`src/rtl/pipe_pkg.sv`:
```
// Shared types and constants for the pipeline stages: MEM FSM state,
// writeback control field layout and the abort data pattern.
package pipe_pkg;

  typedef enum logic {
    IDLE   = 1'b0,
    ACCESS = 1'b1
  } mem_state_t;

  localparam int WB_W        = 2;
  localparam int WB_REGWRITE = 1;
  localparam int WB_MEMTOREG = 0;

  localparam logic [31:0] ERR_DATA_DEF = 32'hDEADBEEF;

  function automatic logic is_word_aligned(input logic [31:0] addr);
    return (addr[1:0] == 2'b00);
  endfunction

endpackage

```
`src/rtl/mem_timeout_ctr.sv`:
```
// Clear/enable access-cycle counter for the MEM stage; saturates at TIMEOUT
// and flags the last allowed cycle (count == TIMEOUT-1).
module mem_timeout_ctr #(
  parameter int TIMEOUT = 16,
  parameter int CNT_W   = $clog2(TIMEOUT + 1)
) (
  input  logic clk,
  input  logic rst_n,
  input  logic clr,
  input  logic en,
  output logic tc
);

  localparam logic [CNT_W-1:0] CNT_MAX  = CNT_W'(TIMEOUT);
  localparam logic [CNT_W-1:0] CNT_LAST = CNT_W'(TIMEOUT - 1);

  logic [CNT_W-1:0] cnt_q, cnt_d;

  always_comb begin
    cnt_d = cnt_q;
    if (clr) begin
      cnt_d = '0;
    end else if (en && (cnt_q != CNT_MAX)) begin
      cnt_d = cnt_q + CNT_W'(1);
    end
  end

  always_ff @(posedge clk or negedge rst_n) begin
    if (!rst_n) begin
      cnt_q <= '0;
    end else begin
      cnt_q <= cnt_d;
    end
  end

  assign tc = (cnt_q == CNT_LAST);

endmodule

```
`src/rtl/mem_stage.sv`:
```
// MEM stage: branch/jump resolution, data-memory access over a req/ack bus
// with upstream stall and timeout abort, and the MEM/WB result registers.
module mem_stage
  import pipe_pkg::*;
#(
  parameter int          TIMEOUT  = 16,
  parameter logic [31:0] ERR_DATA = ERR_DATA_DEF
) (
  input  logic            clkMEM,
  input  logic            rstMEM_n,
  input  logic [WB_W-1:0] Wb2,
  input  logic            Branch,
  input  logic            MemRead,
  input  logic            MemWrite,
  input  logic [31:0]     tMux32,
  input  logic            ZFtAND,
  input  logic [31:0]     AluRes,
  input  logic [31:0]     tWriteData,
  input  logic [4:0]      toMEMWB,
  input  logic            jump_out,
  output logic            PCSrc,
  output logic [31:0]     PCTarget,
  output logic            stall,
  output logic            dmem_req,
  output logic            dmem_we,
  output logic [31:0]     dmem_addr,
  output logic [31:0]     dmem_wdata,
  input  logic [31:0]     dmem_rdata,
  input  logic            dmem_ack,
  output logic [WB_W-1:0] Wb3,
  output logic [31:0]     ReadData,
  output logic [31:0]     AluResOut,
  output logic [4:0]      rdOut,
  output logic            mem_err
);

  mem_state_t      state_q, state_d;
  logic            we_q, we_d;
  logic [31:0]     addr_q, addr_d;
  logic [31:0]     wdata_q, wdata_d;
  logic            load_q, load_d;
  logic [WB_W-1:0] wbc_q, wbc_d;
  logic [4:0]      rdc_q, rdc_d;
  logic [WB_W-1:0] wb3_q, wb3_d;
  logic [31:0]     rdata_q, rdata_d;
  logic [31:0]     alu_q, alu_d;
  logic [4:0]      rdout_q, rdout_d;
  logic            err_q, err_d;

  logic ctr_clr, ctr_en, ctr_tc;
  logic stall_c;
  logic is_mem, is_illegal;

  assign PCSrc    = (Branch & ZFtAND) | jump_out;
  assign PCTarget = tMux32;

  assign is_mem     = MemRead | MemWrite;
  assign is_illegal = (MemRead & MemWrite) | (is_mem & ~is_word_aligned(AluRes));

  mem_timeout_ctr #(.TIMEOUT(TIMEOUT)) u_ctr (
    .clk   (clkMEM),
    .rst_n (rstMEM_n),
    .clr   (ctr_clr),
    .en    (ctr_en),
    .tc    (ctr_tc)
  );

  always_comb begin
    state_d = state_q;
    we_d    = we_q;
    addr_d  = addr_q;
    wdata_d = wdata_q;
    load_d  = load_q;
    wbc_d   = wbc_q;
    rdc_d   = rdc_q;
    wb3_d   = wb3_q;
    rdata_d = rdata_q;
    alu_d   = alu_q;
    rdout_d = rdout_q;
    err_d   = err_q;
    ctr_clr = 1'b0;
    ctr_en  = 1'b0;
    stall_c = 1'b0;
    case (state_q)
      IDLE: begin
        if (is_illegal) begin
          wb3_d   = '0;
          err_d   = 1'b1;
          rdata_d = '0;
          alu_d   = AluRes;
          rdout_d = toMEMWB;
        end else if (is_mem) begin
          // Capture everything the access and its writeback need; upstream
          // holds its inputs while stalled, but nothing here depends on it.
          stall_c = 1'b1;
          we_d    = MemWrite;
          load_d  = MemRead;
          addr_d  = {AluRes[31:2], 2'b00};
          wdata_d = tWriteData;
          wbc_d   = Wb2;
          rdc_d   = toMEMWB;
          ctr_clr = 1'b1;
          wb3_d   = '0;
          err_d   = 1'b0;
          state_d = ACCESS;
        end else begin
          wb3_d   = Wb2;
          err_d   = 1'b0;
          rdata_d = '0;
          alu_d   = AluRes;
          rdout_d = toMEMWB;
        end
      end
      ACCESS: begin
        if (dmem_ack) begin
          wb3_d   = wbc_q;
          rdata_d = load_q ? dmem_rdata : 32'h0;
          alu_d   = addr_q;
          rdout_d = rdc_q;
          err_d   = 1'b0;
          state_d = IDLE;
        end else if (ctr_tc) begin
          wb3_d   = '0;
          rdata_d = ERR_DATA;
          alu_d   = addr_q;
          rdout_d = rdc_q;
          err_d   = 1'b1;
          state_d = IDLE;
        end else begin
          stall_c = 1'b1;
          ctr_en  = 1'b1;
          wb3_d   = '0;
          err_d   = 1'b0;
        end
      end
      default: state_d = IDLE;
    endcase
  end

  always_ff @(posedge clkMEM or negedge rstMEM_n) begin
    if (!rstMEM_n) begin
      state_q <= IDLE;
      we_q    <= 1'b0;
      addr_q  <= '0;
      wdata_q <= '0;
      load_q  <= 1'b0;
      wbc_q   <= '0;
      rdc_q   <= '0;
      wb3_q   <= '0;
      rdata_q <= '0;
      alu_q   <= '0;
      rdout_q <= '0;
      err_q   <= 1'b0;
    end else begin
      state_q <= state_d;
      we_q    <= we_d;
      addr_q  <= addr_d;
      wdata_q <= wdata_d;
      load_q  <= load_d;
      wbc_q   <= wbc_d;
      rdc_q   <= rdc_d;
      wb3_q   <= wb3_d;
      rdata_q <= rdata_d;
      alu_q   <= alu_d;
      rdout_q <= rdout_d;
      err_q   <= err_d;
    end
  end

  // Stall is masked during reset so upstream is never frozen by a held load.
  assign stall      = stall_c & rstMEM_n;
  assign dmem_req   = (state_q == ACCESS);
  assign dmem_we    = we_q;
  assign dmem_addr  = addr_q;
  assign dmem_wdata = wdata_q;
  assign Wb3        = wb3_q;
  assign ReadData   = rdata_q;
  assign AluResOut  = alu_q;
  assign rdOut      = rdout_q;
  assign mem_err    = err_q;

endmodule

```
`config.mk`:
```
export PLATFORM = asap7
export DESIGN_NAME = mem_stage
export DESIGN_NICKNAME = d
export VERILOG_FILES = /design/src/rtl/pipe_pkg.sv /design/src/rtl/mem_timeout_ctr.sv /design/src/rtl/mem_stage.sv
export SDC_FILE = /design/constraint.sdc
export NUM_CORES = 1
export LEC_CHECK = 0
export BUFFER_PORTS_ARGS = -buffer_cell BUFx2_ASAP7_75t_R
export CORE_UTILIZATION = 45
export CORNER = TC
export DETAILED_ROUTE_END_ITERATION = 7
export GPL_TIMING_DRIVEN = 0
export PLACE_DENSITY = 0.73
export SLEW_MARGIN = 15
export SYNTH_ARGS = -nofsm -noshare
export SYNTH_HDL_FRONTEND = slang
export SYNTH_HIERARCHICAL = 1
export SYNTH_MINIMUM_KEEP_SIZE = 0
export SYNTH_SLANG_ARGS = --single-unit
```
`constraint.sdc`:
```
# times in ps, capacitances in fF
create_clock -name clkMEM -period 290 [get_ports clkMEM]
set_input_delay 14.5 -clock clkMEM [delete_from_list [all_inputs] [get_ports clkMEM]]
set_output_delay 14.5 -clock clkMEM [all_outputs]
set_load 5 [all_outputs]
```
Word level (Yosys, flattened, before mapping):

Cells that the tools add are included.

* add/sub/neg operators: 1
* equal/unequal tests: 4
* mux-type cells: 33
* bitwise logic cells: 10
* reduce and logical (&&, ||, !) cells: 5

Operator list (number)
* $mux 32: 9
* $pmux 32 s2: 2
* $mux 5: 6
* $pmux 5 s2: 1
* $mux 1: 9
* $mux 2: 3
* $add 5x1->5 const B: 1
* $eq 5x4->1 const B: 1
* $ne 5x5->1 const B: 1
* $and 1x1->1: 4
* $pmux 1 s2: 2
* $pmux 2 s2: 1
* $ne 3x2->1 const B: 1
* $ne 3x3->1 const B: 1
* $not 1->1: 3
* $or 1x1->1: 3
* $reduce_and 3->1: 1
* $logic_not 2->1: 1
* $reduce_and 2->1: 1
* $reduce_bool 2->1: 1
* $logic_and 1x1->1: 1

* flip-flop bits (word level): 149
* input bits: 143
* output and inout port bits: 172
* logic and storage cells: 66

Depth between registers and ports, before layout:

Gate-level depths: netlist (run 1).

* depth in word-level cells: 7
* depth in mapped cells: 9
* depth with buffers taken out: 7

Modules after synthesis:

Netlist (run 1), hierarchy kept.

Modules (own cells, without submodules)
* mem_stage: instances 1, cells each 712, area each 103.533 um2, sequential area each 54.588 um2
* mem_timeout_ctr: instances 1, cells each 29, area each 4.155 um2, sequential area each 1.895 um2

Least setup slack after synthesis (run 1):

No wires, ideal clock.

* path type: register to register
* start point: register u_ctr.cnt_q[0]
* end point: register u_ctr.cnt_q[3]
* library setup time: 8.4 ps
* data arrival time: 317.6 ps
* data required time: 281.6 ps
* path slack: -36.0 ps
* cell stages (with the launch flop): 9
* path buffers: 1
* clock period less this slack: 326.0 ps
* cells stage by stage: DFFASRHQNx1 > OR4x1 > NOR2x1 > OR3x1 > BUFx2 > INVx1 > INVx1 > OR4x2 > AO21x2

* cells in the longest elaborated chain, start to end: 6
* elaborated cells between the ends (all ways): 10
* those cells by class: 1 x add/sub; 2 x eq/ne; 5 x mux; 2 x reduce/logical

Ends and longest elaborated chain
* from (decl): RTL line mem_timeout_ctr.sv:17 `logic [CNT_W-1:0] cnt_q, cnt_d;`
* from (signal assigned): RTL line mem_timeout_ctr.sv:32 `cnt_q <= cnt_d;`
* $eq 5x4->1: RTL line mem_timeout_ctr.sv:36 `assign tc = (cnt_q == CNT_LAST);`
* via ctr_tc: RTL line mem_stage.sv:50 `logic ctr_clr, ctr_en, ctr_tc;`
* $mux 1: RTL line mem_stage.sv:122 `end else if (ctr_tc) begin`
* $mux 1: RTL line mem_stage.sv:115 `if (dmem_ack) begin`
* $mux 1: RTL line mem_stage.sv:84 `case (state_q)`
* via ctr_en: RTL line mem_stage.sv:50
* $logic_and 1x1->1: RTL line mem_timeout_ctr.sv:23 `end else if (en && (cnt_q != CNT_MAX)) begin`
* $reduce_bool 2->1 (no source line)

The timed path passes the listed nets, and every way through them passes these cells. The select of a mux whose other input is x is not followed.
A chain may end at the register's enable or synchronous reset.

Worst setup path in the final report (run 1):

* start point: register u_ctr.cnt_q[2]
* end point: output port stall

* cells in the longest elaborated chain, start to end: 5

Ends and longest elaborated chain
* $eq 5x4->1: RTL line mem_timeout_ctr.sv:36
* via ctr_tc: RTL line mem_stage.sv:50
* $mux 1: RTL line mem_stage.sv:122
* $mux 1: RTL line mem_stage.sv:115
* $pmux 1 s2: RTL line mem_stage.sv:84
* $and 1x1->1: RTL line mem_stage.sv:171 `assign stall = stall_c & rstMEM_n;`
* to (decl): RTL line mem_stage.sv:23 `output logic stall,`

The timed path passes the listed nets, and every way through them passes these cells.

==> results.txt, run 1 <==
status - complete, but fails checks
failing checks - setup timing
drt drc - 0
DRT Pass-1 Iters - 4
Worst Setup End Kind - output port
Yosys warnings - 33
share of layout cells above drive strength 1 - 0.5214
Worst path max stage delay - 68 ps
Hold Crit Start - dmem_rdata[9]
critical path cell sequence - OR4x1, NOR2x1, INVx1, AO32x1, BUFx12f, AND2x4, BUFx6f
starting density of the core - 0.4628
final worst slack - -59.78 ps
IO Pins - 315
Placed Instances - 1284
Total Wirelength - 3312 um
routed len/inst - 2.002 um
ys flop type - DFFASRHQNx1
CP top delay family - simple AND/OR/NAND/NOR gates
Crit Path Category - flop to output port
syn_area_per_cell - 0.1453 sq um
Cell Rows - 56
register bit total from synthesis - 149
n_diodes - 0
endpoints failing setup - 60
Die Y-Extent - 17.47 um
CTS Buf Count - 17
flop-to-flop setup slack - -22 ps
R2R cell count - 7
Hold Path Cell Cnt - 6
Max rail drop VDD - 5.006 mV
via/cell ratio - 6.407
Reg clk slew, reported paths - 17 ps
first-iteration detailed-routing DRC count - 234
max_cap viols - 0
Worst Path Max Fanout - 3
Slew Limit Fails - 0
Slowest cell on crit path - DFFASRHQNx1
worst hold path type - input pin to flop
CTS Sinks - 149
Non-Filler Instances - 1654
Cell Pwr Density - 12750 nW/um^2
via count - 10597
CTS tree - done
Worst Skew - 5.944 ps
Total Routing Usage GR - 0.1283
Cells after Synth - 741
P&R area growth vs syn - 58.43%
relative slew slack - 0.4300
Buf+Inv Stages, Crit Path - 3
register area share after synthesis - 0.5245
Leakage - 130.4 nW
Synth Cell Area - 107.7 sq um
library cells used by synthesis - 36
GPL Wtd Cong - 0.5642
Seq. cell area - 56.48 sq um
port bufs - 280
Critical Path RT - 276 ps
largest net degree at the start of global routing - 44
final core utilization - 0.7332
unrepaired setup endpoints after global routing - true
Worst EP arrival - 335 ps
vias in the first global route - 10052
Startpoint Class - flop
Period Utilization, post-route - 1.206
core area - 232.7 sq um
hold violation count in the final report - 0
final critical-path required period - 349.8 ps
H-tree depth - 4
Routed Antenna Nets - 0
FFs w/ async S/R, synth - 1.000
Final HPWL DP - 2217 um
clk buf depth - 2
Reg2Reg Launch Point - u_ctr/cnt_q[2]
Worst-Skew Late Latency - 85 ps
first-pass GRT wire length - 5007 um
hold worst-path end - ReadData[9]
multi-input logic area - 36.74 sq um
Max Clk Rate - 2.859 GHz
worst slew pin tran - 182.4 ps
Die ar. - 305.2 sq um
number of fill cells in the layout - 1136
GRT Residual Overflow - 0
CTS Root Cell - BUFx4
Final #Nets - 1672
reg2reg end - AluResOut[3]
DIE WIDTH - 17.47 um
cell usage after synthesis, types with 2 or more instances:
master	instances	area, sq um
AND2x2	2	0.1750
AND4x1	69	7.042
AO21x1	71	6.211
AO22x1	3	0.3937
AO32x1	9	1.050
AOI22x1	59	8.602
BUFx2	75	5.468
BUFx3	6	0.5249
BUFx4f	11	1.283
DFFASRHQNx1	149	56.48
INVx1	151	6.605
INVx2	2	0.1166
NAND2x1	62	5.424
NOR2x1	7	0.6124
OA211x2	35	4.082
OA21x2	3	0.3062
OA31x2	2	0.4374
OA33x2	2	0.2916
OR2x2	2	0.1750
OR3x1	3	0.2624
OR4x1	2	0.2041
TIEHIx1	2	0.08748
tightest hold or removal path, cell delays in order:
cell and delay, ps:
BUFx2 15, BUFx2 17, BUFx2 18, NAND2x1 10
BUFx2 18, AOI22x1 9
state kept, by name, summed over array words and instances (netlist names):
| signal | cells |
|---|---|
| AluResOut | 32 |
| ReadData | 32 |
| Wb3 | 2 |
| rdc_q | 5 |
| rdOut | 5 |
| dmem_addr | 30 |
| wbc_q | 2 |
| mem_err | 1 |
| dmem_req | 1 |
| u_ctr/cnt_q | 5 |
| dmem_wdata | 32 |
| load_q | 1 |
| dmem_we | 1 |
timing repair:
| item | in CTS | in global routing |
|---|---|---|
| setup buffers | 7 | 5 |
| pin swaps | 4 | 3 |
| hold buffers | 266 | 62 |
| endpoints found under the hold margin | 292 | 46 |
| endpoints found under the setup margin | 74 | 64 |
| gates resized for setup | 23 | 6 |
final cells by class:
| class | count | share of cell area |
|---|---|---|
| Buffer | 93 | 0.05127 |
| Tap cell | 112 | 0.01914 |
| Timing Repair Buffer | 622 | 0.2729 |
| Clock inverter | 12 | 0.009229 |
| Multi-Input combinational cell | 342 | 0.2153 |
| Inverter | 153 | 0.04008 |
| Sequential cell | 149 | 0.3311 |
| Tie cell | 151 | 0.03871 |
| Clock buffer | 20 | 0.02222 |
per-layer routing:
metal,vias to the layer above,global-route usage,routed length (um)
M7,-,0,0
M6,0,0,0
M5,0,0.04808,197
M4,239,0.04417,396
M3,942,0.2705,1687
M2,5544,0.2660,1031
M1,3872,-,-
power by group:
| group | switching [mW] | internal [mW] |
|---|---|---|
| Sequential | 0.0710 | 0.662 |
| Clock | 0.264 | 0.289 |
| Combinational | 0.528 | 0.362 |
worst max path at each step:
stage,from,end,slack [ps],cells past startpoint
3_3_place_gp,rstMEM_n,stall,-120,3
4_1_cts,u_ctr/cnt_q[1],stall,-61,8
2_1_floorplan,u_ctr/cnt_q[0],u_ctr/cnt_q[3],-7,8
6_report,u_ctr/cnt_q[2],stall,-60,7
5_1_grt,u_ctr/cnt_q[2],stall,-69,7
3_5_place_dp,u_ctr/cnt_q[0],u_ctr/cnt_q[3],-45,8
logic make-up (layout without fill, tap and decap cells):
kind of cell	count (synthesis)	in the layout	synth area share
fa+ha+maj	1	1	0.001219
simple gates	151	151	0.1330
buf+inv	247	900	0.1338
other cells	3	151	0.001219
compound gates	188	188	0.2032
xor+xnor	2	2	0.003114
flops	149	149	0.5245
through the flow:
| stage | total power [mW] | TNS (ps) | hold WS, ps | setup WS, ps | cell area [sq um] |
|---|---|---|---|---|---|
| after detailed placement | 1.535 | -1467 | 25.35 | -45.19 | 139.1 |
| after CTS | 2.157 | -1112 | -36.00 | -61.33 | 165.8 |
| after floorplan | 1.291 | -16.03 | -6.663 | -7.399 | 114.3 |
| final | 2.176 | -989.5 | 1.819 | -59.78 | 170.6 |
| after global placement | 1.525 | -1420 | 42.57 | -120.4 | 137.9 |
| after global routing | 2.235 | -1355 | -0.06015 | -69.28 | 170.6 |
placed cells by master, fill, tap and decap left out, drive strengths merged:
cell / n
BUF: 735
INV: 163
DFFASRHQN: 149
TIEHI: 149
AO21: 72
AND4: 69
NAND2: 62
AOI22: 59
OA211: 35
AO32: 9
NOR2: 7
AO22: 3
OA21: 3
OR3: 3
OR4: 3
OA33: 2
OR2: 2
OA31: 2
TIELO: 2
CKINVDC: 2
AND2: 2
AND3: 2
XNOR2: 1
XOR2: 1
MAJ: 1
AOI21: 1
AND5: 1
OAI21: 1
AOI211: 1
(Power assumes the default switching activity.)
==> run 2, diff against run 1 <==
Settings changed: ABC_AREA set to 1, CAP_MARGIN set to 0, CORE_ASPECT_RATIO set to 0.5, PLACE_DENSITY 0.73 to 0.72.
==> results.txt, run 2 <==
status - complete, but fails checks
failing checks - setup timing
Cell Area, Placed - 142.5 sq um
drt drc - 0
starting density of the core - 0.4549
first-pass GRT wire length - 4807 um
Total Wirelength - 3043 um
CP Depth - 8
R2R cell count - 9
first-iteration detailed-routing DRC count - 172
largest net degree at the start of global routing - 54
top-count cell post-synth - NAND2x1
clk buf depth - 2
Reg clk slew, reported paths - 12 ps
routed len/inst - 1.817 um
share of layout cells above drive strength 1 - 0.4476
DIE WIDTH - 24.34 um
Crit Path Category - flop to output port
reg2reg end - AluResOut[6]
GRT Residual Overflow - 0
syn_area_per_cell - 0.1360 sq um
hold violation count in the final report - 0
CP top delay family - simple AND/OR/NAND/NOR gates
commonest cells in the netlist - 181 x NAND2x1, 149 x DFFASRHQNx1, 145 x INVx1, 74 x OAI21x1, 72 x AO21x1
Final HPWL DP - 2031 um
most common cell after layout, fill and taps aside - BUFx2
Buf+Inv Stages, Crit Path - 3
endpoints failing setup - 1
final worst slack - -21.34 ps
flop-to-flop setup slack - 10 ps
Cell Rows - 41
worst slew pin tran - 238.4 ps
vias in the first global route - 10098
critical path cell sequence - NOR2x2, AND3x4, NOR3x2, INVx2, OAI21x1, BUFx6f, AND2x4, BUFx6f
register area share after synthesis - 0.5029
crit-path most repeated cell - BUFx6f
Worst EP arrival - 297 ps
Worst Skew - 8.554 ps
Startpoint Class - flop
register bit total from synthesis - 149
Synth area leader - DFFASRHQNx1
Critical Path RT - 276 ps
number of fill cells in the layout - 1153
Max Clk Rate - 3.212 GHz
IO Pins - 315
Die ar. - 320.6 sq um
ys flop type - DFFASRHQNx1
Worst-Skew Late Latency - 81 ps
relative slew slack - 0.2550
via count - 10059
Worst Path Max Fanout - 2
FFs w/ async S/R, synth - 1.000
Final #Nets - 1723
DRT Pass-1 Iters - 4
Total Routing Usage GR - 0.1159
CTS Buf Count - 17
Yosys warnings - 33
Worst path max stage delay - 70 ps
library cells used by synthesis - 26
Worst Setup End Kind - output port
top cell type's share of synthesized area - 0.5029
CTS tree - done
Sum Neg Setup Slack - -21.34 ps
CTS Sinks - 149
GPL Wtd Cong - 0.5714
most frequent cells in the layout - 621 x BUFx2, 180 x NAND2x1, 149 x DFFASRHQNx1, 149 x TIEHIx1, 144 x INVx1
core area - 246.9 sq um
H-tree depth - 4
launch point of the worst path - u_ctr/cnt_q[1]
post-route cell area - 173.3 sq um
Period Utilization, post-route - 1.074
worst hold path type - input pin to asynchronous set/reset pin
Tot Pwr - 2.359 mW
Synth Cell Area - 112.3 sq um
P&R area growth vs syn - 54.30%
Cells after Synth - 826
Leakage - 130.4 nW
Slew Limit Fails - 0
Die Y-Extent - 13.17 um
via/cell ratio - 6.005
Cell Pwr Density - 13610 nW/um^2
max_cap viols - 0
Routed Antenna Nets - 0
port bufs - 280
unrepaired setup endpoints after global routing - true
Slowest cell on crit path - DFFASRHQNx1
Setup crit end - stall
Max rail drop VDD - 6.412 mV
Synth area leaders - DFFASRHQNx1 50%, NAND2x1 14%, OAI21x1 7.7%
Reg2Reg Launch Point - u_ctr/cnt_q[0]
n_diodes - 0
CTS Root Cell - BUFx8
final critical-path required period - 311.3 ps
==> run 2: cell count changes in the layout (fill, tap and decap cells not counted), sizes merged, moves of 35 or more <==
cell / before / now
NAND2: 62 / 182
OAI21: 1 / 74
AND4: 69 / 1
NOR2: 7 / 67
AOI22: 59 / 0
BUF: 735 / 686
OA211: 35 / 0
==> run 2: how the worst min path moves through the flow <==
| stage | to | slack, ps |
|---|---|---|
| after detailed placement | dmem_wdata[15] | 36 |
| after CTS | dmem_wdata[28] | -9 |
| final | dmem_wdata[20] | 4 |
| after floorplan | AluResOut[0] | -7 |
| after global routing | ReadData[14] | 2 |
| after global placement | dmem_wdata[6] | 40 |
==> run 2: through the flow <==
step | hold WS, ps | instances | worst slack (ps) | utilization
floorplan | -6.663 | 974 | -0.2875 | -
global placement | 39.88 | 1336 | -129.6 | 0.5735
detailed placement | 35.83 | 1338 | -51.05 | 0.5772
CTS | -9.104 | 1656 | -22.16 | 0.6917
global route | 2.132 | 1675 | -33.02 | 0.7019
finish | 3.720 | 1675 | -21.34 | 0.7019
==> run 2: power by group <==
part	switching (mW)	total [mW]	internal, mW
logic	0.524	0.857	0.333
clock network	0.280	0.738	0.458
registers	0.0987	0.764	0.665
total	0.903	2.36	1.46
==> run 2: routing by layer <==
| metal | wire (um) | up-vias | global-route usage | part of all wire |
|---|---|---|---|---|
| M4 | 283 | 270 | 0.03901 | 0.093 |
| M5 | 221 | 0 | 0.05845 | 0.073 |
| M7 | 0 | - | 0 | 0 |
| M2 | 965 | 5264 | 0.2256 | 0.32 |
| M6 | 0 | 0 | 0 | 0 |
| M3 | 1572 | 709 | 0.2464 | 0.52 |
| M1 | - | 3816 | - | - |
==> run 2: worst register-to-register path: stages (launching register included) <==
cell and delay (ps):
DFFASRHQNx1 66, NOR2x2 19, AND3x4 31, NOR3x2 13
INVx2 9, OAI21x1 11, BUFx3 32, BUFx3 39
NAND2x1 20, NAND2x1 16
==> run 2: kinds of logic after synthesis <==
logic type	share of synthesized area
AND/OR/NAND/NOR	0.2171
AO/OA/AOI/OAI	0.1663
buffers and inverters	0.1126
flip-flops	0.5029
other	0.001168
==> run 2: layout make-up <==
type | instances | area (sq um) | share of cell area
clock buffers | 21 | 6.094 | 0.03517
tie cells | 151 | 6.605 | 0.03811
plain buffers | 77 | 6.590 | 0.03803
repair buffers | 588 | 44.47 | 0.2566
clock inverters | 11 | 0.8602 | 0.004964
multi-input cells | 449 | 43.29 | 0.2498
flip-flops and latches | 149 | 56.48 | 0.3259
inverters | 147 | 6.517 | 0.03761
well taps | 82 | 2.391 | 0.01380
==> run 2: what timing repair did <==
action,CTS,global route
setup buffers,10,8
hold endpoints to repair,194,9
gates resized for setup,10,15
pin swaps,2,3
gates cloned,0,3
hold buffers,277,9
endpoints found under the setup margin,71,102
